**src/rtl/axi4_mst_bridge.sv**
```systemverilog
// axi4_mst_bridge: single-outstanding AXI4 master for IFU/LSU-style clients.
// Define AXI_MST_TIMEOUT_EN to add a stalled-slave watchdog.
module axi4_mst_bridge #(
  parameter logic [7:0] MAX_LEN = 8'd7,
  parameter int         TIMEOUT = 1024
) (
  input  logic        clock,
  input  logic        reset,
  input  logic        req_valid,
  output logic        req_ready,
  input  logic        req_wen,
  input  logic [31:0] req_addr,
  input  logic [7:0]  req_len,
  input  logic [31:0] req_wdata,
  input  logic [3:0]  req_wstrb,
  output logic        rsp_valid,
  output logic [31:0] rsp_rdata,
  output logic        rsp_last,
  output logic        axi_awvalid,
  input  logic        axi_awready,
  output logic [31:0] axi_awaddr,
  output logic        axi_wvalid,
  input  logic        axi_wready,
  output logic [31:0] axi_wdata,
  output logic [3:0]  axi_wstrb,
  input  logic        axi_bvalid,
  output logic        axi_bready,
  output logic        axi_arvalid,
  input  logic        axi_arready,
  output logic [31:0] axi_araddr,
  output logic [7:0]  axi_arlen,
  input  logic        axi_rvalid,
  output logic        axi_rready,
  input  logic [31:0] axi_rdata,
  input  logic        axi_rlast
);
  localparam logic [2:0] IDLE  = 3'd0;
  localparam logic [2:0] RD_AR = 3'd1;
  localparam logic [2:0] RD_R  = 3'd2;
  localparam logic [2:0] WR_AW = 3'd3;
  localparam logic [2:0] WR_B  = 3'd4;

  if (TIMEOUT < 2) begin : g_bad_timeout
    $error("axi4_mst_bridge: TIMEOUT must be at least 2");
  end

  logic [2:0]  state_q, state_d;
  logic [31:0] addr_q, addr_d;
  logic [31:0] wdata_q, wdata_d;
  logic [3:0]  wstrb_q, wstrb_d;
  logic [7:0]  arlen_q, arlen_d;
  logic [7:0]  cnt_q, cnt_d;
  logic        aw_pend_q, aw_pend_d;
  logic        w_pend_q, w_pend_d;
  logic        rsp_valid_q, rsp_valid_d;
  logic [31:0] rsp_rdata_q, rsp_rdata_d;
  logic        rsp_last_q, rsp_last_d;

  assign req_ready   = state_q == IDLE;
  assign axi_arvalid = state_q == RD_AR;
  assign axi_rready  = state_q == RD_R;
  assign axi_awvalid = (state_q == WR_AW) & aw_pend_q;
  assign axi_wvalid  = (state_q == WR_AW) & w_pend_q;
  assign axi_bready  = state_q == WR_B;
  assign axi_awaddr  = addr_q;
  assign axi_araddr  = addr_q;
  assign axi_arlen   = arlen_q;
  assign axi_wdata   = wdata_q;
  assign axi_wstrb   = wstrb_q;
  assign rsp_valid   = rsp_valid_q;
  assign rsp_rdata   = rsp_rdata_q;
  assign rsp_last    = rsp_last_q;

  always_comb begin
    state_d     = state_q;
    addr_d      = addr_q;
    wdata_d     = wdata_q;
    wstrb_d     = wstrb_q;
    arlen_d     = arlen_q;
    cnt_d       = cnt_q;
    aw_pend_d   = aw_pend_q;
    w_pend_d    = w_pend_q;
    rsp_valid_d = 1'b0;
    rsp_rdata_d = rsp_rdata_q;
    rsp_last_d  = 1'b0;
    case (state_q)
      IDLE: begin
        if (req_valid) begin
          addr_d    = req_addr;
          wdata_d   = req_wdata;
          wstrb_d   = req_wstrb;
          arlen_d   = (req_len > MAX_LEN) ? MAX_LEN : req_len;
          aw_pend_d = req_wen;
          w_pend_d  = req_wen;
          state_d   = req_wen ? WR_AW : RD_AR;
        end
      end
      RD_AR: begin
        if (axi_arready) begin
          cnt_d   = arlen_q;
          state_d = RD_R;
        end
      end
      RD_R: begin
        if (axi_rvalid) begin
          rsp_valid_d = 1'b1;
          rsp_rdata_d = axi_rdata;
          rsp_last_d  = cnt_q == 8'd0;
          cnt_d       = cnt_q - 8'd1;
          if (cnt_q == 8'd0) state_d = IDLE;
        end
      end
      WR_AW: begin
        // aw and w retire independently; never re-raised once taken
        aw_pend_d = aw_pend_q & ~axi_awready;
        w_pend_d  = w_pend_q & ~axi_wready;
        if (!aw_pend_d && !w_pend_d) state_d = WR_B;
      end
      WR_B: begin
        if (axi_bvalid) begin
          rsp_valid_d = 1'b1;
          rsp_rdata_d = 32'd0;
          rsp_last_d  = 1'b1;
          state_d     = IDLE;
        end
      end
      default: state_d = IDLE;
    endcase
  end

  always_ff @(posedge clock) begin
    if (reset) begin
      state_q     <= IDLE;
      addr_q      <= 32'd0;
      wdata_q     <= 32'd0;
      wstrb_q     <= 4'd0;
      arlen_q     <= 8'd0;
      cnt_q       <= 8'd0;
      aw_pend_q   <= 1'b0;
      w_pend_q    <= 1'b0;
      rsp_valid_q <= 1'b0;
      rsp_rdata_q <= 32'd0;
      rsp_last_q  <= 1'b0;
    end else begin
      state_q     <= state_d;
      addr_q      <= addr_d;
      wdata_q     <= wdata_d;
      wstrb_q     <= wstrb_d;
      arlen_q     <= arlen_d;
      cnt_q       <= cnt_d;
      aw_pend_q   <= aw_pend_d;
      w_pend_q    <= w_pend_d;
      rsp_valid_q <= rsp_valid_d;
      rsp_rdata_q <= rsp_rdata_d;
      rsp_last_q  <= rsp_last_d;
    end
  end

  // Burst end is driven by our own count; rlast is only cross-checked.
  always_ff @(posedge clock) begin
    if (!reset && axi_rvalid && axi_rready)
      assert (axi_rlast == (cnt_q == 8'd0))
        else $error("axi4_mst_bridge: rlast disagrees with beat count");
  end

`ifdef AXI_MST_TIMEOUT_EN
  localparam int TW = $clog2(TIMEOUT + 1);
  logic [TW-1:0] wd_q, wd_d;
  logic          hs;

  always_comb begin
    hs = (axi_arvalid & axi_arready) | (axi_rvalid & axi_rready)
       | (axi_awvalid & axi_awready) | (axi_wvalid & axi_wready)
       | (axi_bvalid & axi_bready);
    wd_d = (state_q == IDLE || hs) ? '0 : wd_q + TW'(1);
  end

  always_ff @(posedge clock) begin
    if (reset) wd_q <= '0;
    else       wd_q <= wd_d;
    if (!reset && wd_d == TW'(TIMEOUT))
      $fatal(1, "axi4_mst_bridge: timeout state=%0d addr=%h",
             state_q, addr_q);
  end
`else
  // No watchdog: a silent slave stalls the FSM indefinitely.
`endif
endmodule

```
**config.mk**
```make
export PLATFORM = asap7
export DESIGN_NAME = axi4_mst_bridge
export DESIGN_NICKNAME = d
export VERILOG_FILES = /design/src/rtl/axi4_mst_bridge.sv
export SDC_FILE = /design/constraint.sdc
export NUM_CORES = 1
export LEC_CHECK = 0
export BUFFER_PORTS_ARGS = -buffer_cell BUFx2_ASAP7_75t_R
export CAP_MARGIN = 20
export CORE_MARGIN = 1.2
export CORE_UTILIZATION = 45
export CORNER = TC
export DETAILED_ROUTE_END_ITERATION = 8
export GPL_TIMING_DRIVEN = 0
export PLACE_DENSITY = 0.86
export SYNTH_ARGS = -nofsm -noshare
export SYNTH_HDL_FRONTEND = slang
export SYNTH_SLANG_ARGS = --single-unit
```
**constraint.sdc**
```tcl
# times in ps, capacitances in fF
create_clock -name clock -period 460 [get_ports clock]
set_input_delay 46 -clock clock [delete_from_list [all_inputs] [get_ports clock]]
set_output_delay 46 -clock clock [all_outputs]
set_load 2 [all_outputs]
```
# After elaboration in Yosys (flattened, before gate mapping)
# Index checks and enable logic that the tools add are counted.
# Widths: inputs -> output; s select.
# word_totals
ff_bits,123
output_inout_bits,148
elab_cells,65
# classes
addsub,1
n_lt_le_gt_ge,1
eq_ne,10
muxes,23
bitwise_logic,6
n_reduce_logical,13
# op_table
operator,count
$mux 32,2
$pmux 32 s2,1
$mux 8,3
$mux 3,6
$pmux 8 s2,1
$pmux 3 s5,1
$gt 8x3->1 const B,1
$logic_not 8->1,1
$pmux 1 s2,4
$sub 8x1->8 const B,1
$eq 3x2->1 const B,2
$ne 2x1->1 const B,3
$ne 2x2->1 const B,3
$reduce_and 3->1,2
$reduce_and 6->1,1
$reduce_bool 2->1,3
$and 1x1->1,4
$mux 1,4
$reduce_and 2->1,2
$eq 3x1->1 const B,1
$eq 3x3->1 const B,1
$logic_not 3->1,1
$logic_not 1->1,2
$mux 2,1
other kinds (2),3

# Longest topological paths before layout
# Gate-level depths: netlist (run 1).
# depth
depth_word,6
depth_mapped,8

# Least setup slack after synthesis (run 1)
# No wires, ideal clock.
# synth_path
path_kind,reg-to-reg
startpoint,reg state_q[0]
endpoint,reg cnt_q[0]
arrival_ps,237.0
t_required_ps,439.9
slack_ps,202.9
stages_incl_launch_ff,7
path_buffers,1
period_less_slack_ps,257.1
path_cell_list,DFFHQNx1 -> INVx1 -> AND3x2 -> OA211x2 -> BUFx6f -> OA21x2 -> OA211x2
# synth_between
elab_chain_len,3
# synth_lines
element,line,source
"start, declared",47,"logic [2:0] state_q, state_d;"
"start signal, assigned",145,state_q <= state_d;
$eq 3x1->1 *,-,
net axi_arvalid,28,"output logic axi_arvalid,"
$ne 2x1->1 (no line) or $reduce_bool 2->1 (tied branches),-,
$reduce_and 3->1 (no line),-,
"end signal, assigned",150,cnt_q <= cnt_d;
"end, declared",52,"logic [7:0] cnt_q, cnt_d;"
# The timed path passes the listed nets; every way through them passes the cells marked *.
# A chain may end at the register's enable or synchronous reset.

# Worst setup path after layout (run 1)
# layout_path
startpoint,reg state_q[0]
endpoint,out axi_rready
# layout_between
elab_chain_len,1
# layout_lines
element,line,source
$eq 3x2->1,61,assign axi_rready = state_q == RD_R;
"end, declared",33,"output logic axi_rready,"
# Every way passes these cells.

==> results of run 1 <==
[area by class of cell]
class | instances | share of cell area
tie | 5 | 0.00201
multi-input combinational | 284 | 0.265
clock buffer | 26 | 0.0542
inverter | 123 | 0.0498
buffer | 86 | 0.0608
tap | 94 | 0.0252
sequential | 118 | 0.316
timing repair buffer | 333 | 0.223
clock inverter | 5 | 0.00401
[flip-flops by register name, summed over array words and instances (netlist names)]
name        flops
axi_wstrb       4
rsp_valid       1
w_pend_q        1
aw_pend_q       1
axi_arlen       3
axi_araddr     32
cnt_q           8
state_q         3
axi_wdata      32
rsp_last        1
rsp_rdata      32
[per-layer routing]
metal  wire length [um]  GRT usage  up-vias
M1                    -          -     2725
M2                  733      0.219     3464
M3                 1010      0.219      495
M4                  210     0.0380      200
M5                  193     0.0566        0
M6                    0          0        0
M7                    0          0        -
[cell usage after synthesis (all sizes together), types with 3 or more instances]
library cell	count	area share
AND2	35	0.041
AND3	10	0.012
AO21	77	0.089
AO221	3	0.0058
AO32	32	0.049
AOI21	10	0.015
BUF	86	0.088
DFFHQN	118	0.46
INV	123	0.072
NAND2	8	0.010
NOR2	5	0.0058
OA21	6	0.0081
OA211	75	0.12
OAI21	3	0.0046
OR2	6	0.0070
OR3	8	0.0093
[worst reg2reg max path, stage delays in order (launching register included)]
cell	delay (ps)
DFFHQNx1	77
NAND2x2	23
OR2x2	34
INVx2	13
BUFx3	27
BUFx2	35
AO32x1	29
AND2x2	21
[worst paths after layout]
kind	to	slack (ps)	cells after the start
max	axi_rready	102	6
min	axi_arlen[1]	5	4
max reg2reg	rsp_rdata[22]	187	7
min reg2reg	cnt_q[7]	61	1
[through the flow]
stage | util | hold WS, ps | instances | total power [mW] | cell area, um2
floorplan | - | 56.4 | 616 | 0.787 | 75.6
global placement | 0.596 | 61.5 | 968 | 0.916 | 97.1
detailed placement | 0.596 | 60.9 | 968 | 0.920 | 97.1
CTS | 0.666 | 1.87 | 1070 | 1.34 | 109
global route | 0.668 | 0.00166 | 1074 | 1.37 | 109
finish | 0.668 | 4.61 | 1074 | 1.34 | 109
[power by group through the flow]
stage / registers, mW / logic [mW] / clock network (mW)
2_1_floorplan: 0.433 / 0.355 / 0
3_3_place_gp: 0.435 / 0.481 / 0
3_5_place_dp: 0.436 / 0.485 / 0
4_1_cts: 0.426 / 0.498 / 0.411
5_1_grt: 0.429 / 0.524 / 0.422
6_report: 0.426 / 0.501 / 0.408
[kinds of logic after synthesis]
group | synth area share
AND/OR/NAND/NOR | 0.0903
flip-flops | 0.456
AO/OA/AOI/OAI | 0.293
other | 0.000580
buffers and inverters | 0.160
==> flow_summary.ini, run 1 <==
[floorplan]
die_area_um2 = 235
placementRows = 47
chipWidth_um = 15.3
fp.dieH_um = 15.3
ioPinCount = 266
fp.coreArea_um2 = 163
start_util = 0.462

[route]
drc = 0
dr.first_iter.drc_count = 193
drtAntennaViolNets = 0
vias_per_cell = 6.41
wl_per_cell_um = 2.00
routed_wl_um = 2150
vias = 6884
drt-pass1-iter-count = 4

[timing]
finalCriticalPeriod_ps = 358
slew_viol_final = 0
setup_tns_ps = 0
slew-limit-headroom = 0.767
tightestPinTransition_ps = 74.5
setup_ws_ps = 102
final.setup_skew_ps = 4.64
max_freq_mhz = 2790
fin_crit_sh = 0.779
finalSetupViolCount = 0
rsz0062_at_grt = no
hold_viol = 0

[clock_network]
clk_path_buf_depth = 2
cts-resized-gates = 0
root_buffer = BUFx4
htree_num_levels = 4
cts_made_buffers = 17
insertion_delay_ps = 82
holdBufCountCts = 71
cts_tree = done
path_clk_slew_ps = 14
cts.sinks = 118
cts_setup_buffers = 0

[worst_setup_path]
arrival_ps = 312
worstSetupPathType = flop to primary output
crit_path_end_kind = primary output
slowest_stage = DFFHQNx1
crit_fanout = 10
cp-start-kind = flop
worst_ep_required_time_ps = 414
cp_slowest_stage_delay_ps = 77
crit_buf_inv = 4
path_cells = NAND2x2, OR2x2, INVx2, BUFx3, BUFx3, BUFx2
cp_top_family = buffers and inverters
critPathMostFrequentCell = BUFx3
rr_startpoint = state_q[0]
crit_path_start = state_q[0]

[synthesis]
ys_async_sr_fraction = 0
synth.distinct_cells = 29
yosysSeqAreaShare = 0.456
ys.flop_type = DFFHQNx1
ys_ff_latch = 118
syn_area_per_cell_um2 = 0.123
postSynthCellCount = 612
ys_warn_count = 1
syn-cell-area_um2 = 75.4

[place]
dp_hpwl_um = 1580
place_ws_ps = 186
io_buffer_count = 258
place.gp.congestion = 0.573

[grt]
grt_pass1_vias = 6698
grt_overflow = 0
grt_use_total = 0.109
grt_max_degree = 17
grt_pass1_wl_um = 3240

[pwr]
power_frac_comb = 0.375
power_leakage_nw = 104
p_sw_frac = 0.302
power_frac_seq = 0.319
worst_ir_drop_vdd_uv = 4350
power.switching_uw = 404
power.density_nw_per_um2 = 12300
power_frac_clock = 0.306
p_int_uw = 932

[min_path]
min_path_type = input pin to flop
hold_start = req_len[1]

[final_layout]
mostFrequentLayoutCells = 407 x BUFx2, 121 x INVx1, 118 x DFFHQNx1
fillers = 808
antenna_cells = 0
multi_input_area_um2 = 28.9
layout_commonest_cell = BUFx2
drive_gt1_frac = 0.589
regArea_um2 = 34.4
nets = 1086
area_growth_pct = 44.5

[status]
status = finished, final reports clean

[job]
maxCapViolCount = 0
Power figures use the tool's default switching activity.
==> run 2, diff against run 1 <==
--- a/config.mk
+++ b/config.mk
@@ -8,11 +8,11 @@
 export BUFFER_PORTS_ARGS = -buffer_cell BUFx2_ASAP7_75t_R
 export CAP_MARGIN = 20
 export CORE_MARGIN = 1.2
-export CORE_UTILIZATION = 45
+export CORE_UTILIZATION = 44
 export CORNER = TC
 export DETAILED_ROUTE_END_ITERATION = 8
 export GPL_TIMING_DRIVEN = 0
-export PLACE_DENSITY = 0.86
+export PLACE_DENSITY = 0.87
 export SYNTH_ARGS = -nofsm -noshare
 export SYNTH_HDL_FRONTEND = slang
 export SYNTH_SLANG_ARGS = --single-unit
==> constraint.sdc (replaced) <==
# times in ps, capacitances in fF
create_clock -name clock -period 320 [get_ports clock]
set_input_delay 32 -clock clock [delete_from_list [all_inputs] [get_ports clock]]
set_output_delay 32 -clock clock [all_outputs]
set_load 2 [all_outputs]
==> flow_summary.ini, run 2 (same netlist as run 1, synthesis figures left out) <==
[floorplan]
placementRows = 47
fp.coreArea_um2 = 165
chipWidth_um = 15.5
fp.dieH_um = 15.5
start_util = 0.457
ioPinCount = 266
die_area_um2 = 240

[route]
m3WireLength_um = 1250
routed_wl_um = 2460
drc = 0
vias = 7707
vias_per_cell = 6.56
wl_per_cell_um = 2.09
drt-pass1-iter-count = 4
m4_length_um = 247
drtAntennaViolNets = 0
dr.first_iter.drc_count = 147
m2Wirelength_um = 775

[place]
dp_hpwl_um = 1590
io_buffer_count = 258
place.gp.congestion = 0.579

[final_layout]
drive_gt1_frac = 0.628
fillers = 742
mostFrequentLayoutCells = 511 x BUFx2, 121 x INVx1, 117 x DFFHQNx1
area_growth_pct = 53.3
nets = 1186
antenna_cells = 0
fin_util = 0.700
layout_commonest_cell = BUFx2

[timing]
fin_crit_sh = 0.966
slew-limit-headroom = 0.754
final.setup_skew_ps = 4.15
setup_tns_ps = 0
finalSetupViolCount = 0
hold-worst-slack_ps = 4.69
max_freq_mhz = 3230
slew_viol_final = 0
hold_viol = 0
rsz0062_at_grt = no
finalCriticalPeriod_ps = 309
tightestPinTransition_ps = 78.8

[job]
maxCapViolCount = 0

[clock_network]
root_buffer = BUFx4
cts_made_buffers = 17
clk_path_buf_depth = 2
insertion_delay_ps = 82
path_clk_slew_ps = 14
cts_tree = done
cts.sinks = 118
htree_num_levels = 4

[pwr]
power_mw = 1.90
power_frac_clock = 0.281
worst_ir_drop_vdd_uv = 5460
p_int_mw = 1.31
power.switching_uw = 592
power_frac_seq = 0.323
power.density_nw_per_um2 = 16400
p_sw_frac = 0.312
power_leakage_nw = 110
power_frac_comb = 0.396

[grt]
grt_overflow = 0
grt_pass1_vias = 7486
grt_max_degree = 26
grt_pass1_wl_um = 3730
grt_use_total = 0.121

[worst_setup_path]
crit_path_end_kind = primary output
critPathMostFrequentCell = BUFx6f
worstSetupPathType = flop to primary output
cp-start-kind = flop
path_cells = BUFx6f, NAND2x2, OR2x2, INVx2, BUFx6f, BUFx2
cp_slowest_stage_delay_ps = 52
crit_path_start = state_q[2]
arrival_ps = 277
worst-r2r-setup-slack_ps = 23
slowest_stage = DFFHQNx1
rr_startpoint = state_q[2]
worst_ep_required_time_ps = 288
crit_fanout = 19

[min_path]
min_path_type = input pin to flop
hold_start = axi_rvalid

[status]
status = finished, final reports clean
run 2: area by class of cell:
type / count / area, um2 / area share
plain buffers: 83 / 6.42 / 0.0555
clock inverters: 3 / 0.248 / 0.00214
repair buffers: 436 / 31.8 / 0.275
flip-flops and latches: 118 / 34.4 / 0.298
well taps: 94 / 2.74 / 0.0237
multi-input cells: 284 / 28.9 / 0.250
clock buffers: 28 / 5.42 / 0.0469
inverters: 123 / 5.42 / 0.0469
tie cells: 5 / 0.219 / 0.00189
run 2: final timing paths:
check             endpoint  depth (start not counted)
max             axi_rready                          6
min          rsp_rdata[31]                          3
max reg2reg      aw_pend_q                          8
min reg2reg       cnt_q[7]                          1
run 2: power groups by stage:
stage               combinational [mW]  sequential, mW  clock, mW
global route                     0.781           0.617      0.548
finish                           0.751           0.614      0.534
global placement                 0.692           0.625          0
floorplan                        0.510           0.622          0
detailed placement               0.698           0.626          0
CTS                              0.735           0.612      0.535
run 2: per-stage QoR:
| step | cell area [um2] | cells | setup slack, ps |
|---|---|---|---|
| final | 116 | 1174 | 10.8 |
| after global routing | 116 | 1174 | 1.27 |
| after CTS | 116 | 1174 | 2.76 |
| after detailed placement | 97.1 | 968 | 47.2 |
| after global placement | 97.1 | 968 | 47.3 |
| after floorplan | 75.6 | 616 | 62.9 |
run 2: worst max-delay path, delay by kind of cell (launching register included):
family | cells | cell delay [ps]
flip-flops | 1 | 52
AND/OR/NAND/NOR | 2 | 47
buffers and inverters | 4 | 88
run 2: repair_timing:
item                                    in CTS  in global routing
hold buffers                               176                  0
resized for setup                            1                  2
setup buffers                                2                  0
cloned                                       0                  0
endpoints found under the setup margin       2                  1
hold endpoints to repair                   109                  0
run 2: metal layers:
layer / GRT usage / share of wire
M2: 0.228 / 0.32
M3: 0.265 / 0.51
M4: 0.0395 / 0.10
M5: 0.0555 / 0.073
M6: 0 / 0
M7: 0 / 0
==> run 3, diff against run 2 <==
--- a/config.mk
+++ b/config.mk
@@ -7,6 +7,7 @@
 export LEC_CHECK = 0
 export BUFFER_PORTS_ARGS = -buffer_cell BUFx2_ASAP7_75t_R
 export CAP_MARGIN = 20
+export CORE_ASPECT_RATIO = 1.4
 export CORE_MARGIN = 1.2
 export CORE_UTILIZATION = 44
 export CORNER = TC
==> flow_summary.ini, run 3 (same netlist as run 1, synthesis figures left out) <==
[route]
drc = 0
vias_per_cell = 6.19
wl_per_cell_um = 1.91
drtAntennaViolNets = 0
drt-pass1-iter-count = 4
vias = 7394
dr.first_iter.drc_count = 112
routed_wl_um = 2280

[worst_setup_path]
cp-start-kind = flop
slowest_stage = DFFHQNx1
path_cells = BUFx6f, NAND2x2, OR2x2, INVx2, BUFx4f, BUFx3
crit_buf_inv = 4
worst-r2r-setup-slack_ps = 20
crit_path_end_kind = primary output
worstSetupPathType = flop to primary output
cp_slowest_stage_delay_ps = 52
cp_top_family = buffers and inverters
crit_fanout = 19
worst_ep_required_time_ps = 288
arrival_ps = 279

[place]
io_buffer_count = 258
placed_area_um2 = 97.7
dp_hpwl_um = 1590
place.gp.congestion = 0.542

[timing]
setup_tns_ps = 0
hold_viol = 0
tightestPinTransition_ps = 70.0
hold-worst-slack_ps = 3.09
max_freq_mhz = 3220
fin_crit_sh = 0.971
final.setup_skew_ps = 5.03
finalSetupViolCount = 0
slew_viol_final = 0
slew-limit-headroom = 0.781
finalCriticalPeriod_ps = 311

[grt]
use_m2 = 0.213
grt_pass1_vias = 7364
grt_max_degree = 20
top_usage_layer = M3
grt_use_total = 0.113
m3_usage = 0.236
use_m4 = 0.0494
grt_pass1_wl_um = 3520
grt_overflow = 0

[pwr]
power_leakage_nw = 111
p_int_mw = 1.33
power_frac_seq = 0.318
power.density_nw_per_um2 = 16500
power_frac_comb = 0.384
power.switching_uw = 590
p_sw_frac = 0.307
worst_ir_drop_vdd_uv = 7870
power_frac_clock = 0.298

[clock_network]
cts_tree = done
htree_num_levels = 4
path_clk_slew_ps = 14
root_buffer = BUFx4
clk_path_buf_depth = 2
cts_made_buffers = 17
insertion_delay_ps = 83
cts.sinks = 118

[floorplan]
start_util = 0.453
die_area_um2 = 241
placementRows = 56
fp.dieH_um = 17.9
ioPinCount = 266
chipWidth_um = 13.5
fp.coreArea_um2 = 167

[final_layout]
fin_util = 0.701
antenna_cells = 0
fillers = 718
nets = 1187
area_growth_pct = 54.7
fin_area_um2 = 117
drive_gt1_frac = 0.628
mostFrequentLayoutCells = 510 x BUFx2, 121 x INVx1, 117 x DFFHQNx1
layout_commonest_cell = BUFx2

[status]
status = finished, final reports clean

[job]
maxCapViolCount = 0

[min_path]
min_path_type = input pin to flop
## run 3: changes by cell type in the layout (fill, tap and decap cells not counted)
cell	previous run	this run
BUFx3	7	8
BUFx6f	4	3
BUFx10	19	20
INVx6	0	1
BUFx2	511	510
INVx3	3	5
BUFx4f	3	1
BUFx24	2	3
## run 3: final cells by class
cell class	count	area [um2]	area share
Buffer	83	6.39	0.0547
Timing Repair Buffer	437	31.9	0.273
Inverter	123	5.42	0.0465
Multi-Input combinational cell	284	28.9	0.248
Tie cell	5	0.219	0.00187
Tap cell	112	3.27	0.0280
Sequential cell	118	34.4	0.295
Clock inverter	6	0.510	0.00437
Clock buffer	26	5.64	0.0484
## run 3: per-layer routing
metal	up-vias	part of all wire	routed length [um]
M7	-	0	0
M6	0	0	0
M1	2928	-	-
M5	2	0.069	157
M2	3728	0.31	714
M3	576	0.50	1130
M4	160	0.12	276
## run 3: timing repair
action / in CTS / in global routing
hold buffers: 177 / 0
resized for setup: 2 / 1
endpoints found under the hold margin: 110 / 0
setup buffers: 1 / 1
endpoints found under the setup margin: 2 / 2
## run 3: worst paths after layout
| path | startpoint | to | cells after the start |
|---|---|---|---|
| setup / recovery | state_q[2] | axi_rready | 6 |
| hold / removal | req_len[1] | axi_arlen[1] | 5 |
| setup reg to reg | state_q[2] | aw_pend_q | 8 |
| hold reg to reg | cnt_q[7] | cnt_q[7] | 1 |
## run 3: per-stage QoR
| step | std cells | total power, mW | worst slack (ps) |
|---|---|---|---|
| after global placement | 986 | 1.32 | 47.9 |
| after floorplan | 616 | 1.13 | 62.9 |
| after CTS | 1194 | 1.92 | 1.82 |
| final | 1194 | 1.92 | 9.37 |
| after detailed placement | 986 | 1.32 | 48.1 |
| after global routing | 1194 | 1.98 | -0.179 |
## run 3: worst reg2reg max path, stage delays in order, from the launching register on
cell and delay [ps]:
DFFHQNx1 53, BUFx6f 25, AND3x1 26, BUFx3 39
NAND2x1 30, BUFx2 37, OR3x1 43, AOI21x1 14
BUFx2 21
## run 3: power by group through the flow
stage	sequential (mW)	clock (mW)	combinational (mW)
after floorplan	0.622	0	0.510
after global placement	0.625	0	0.690
after detailed placement	0.626	0	0.696
after CTS	0.612	0.575	0.735
after global routing	0.616	0.591	0.773
final	0.613	0.573	0.739
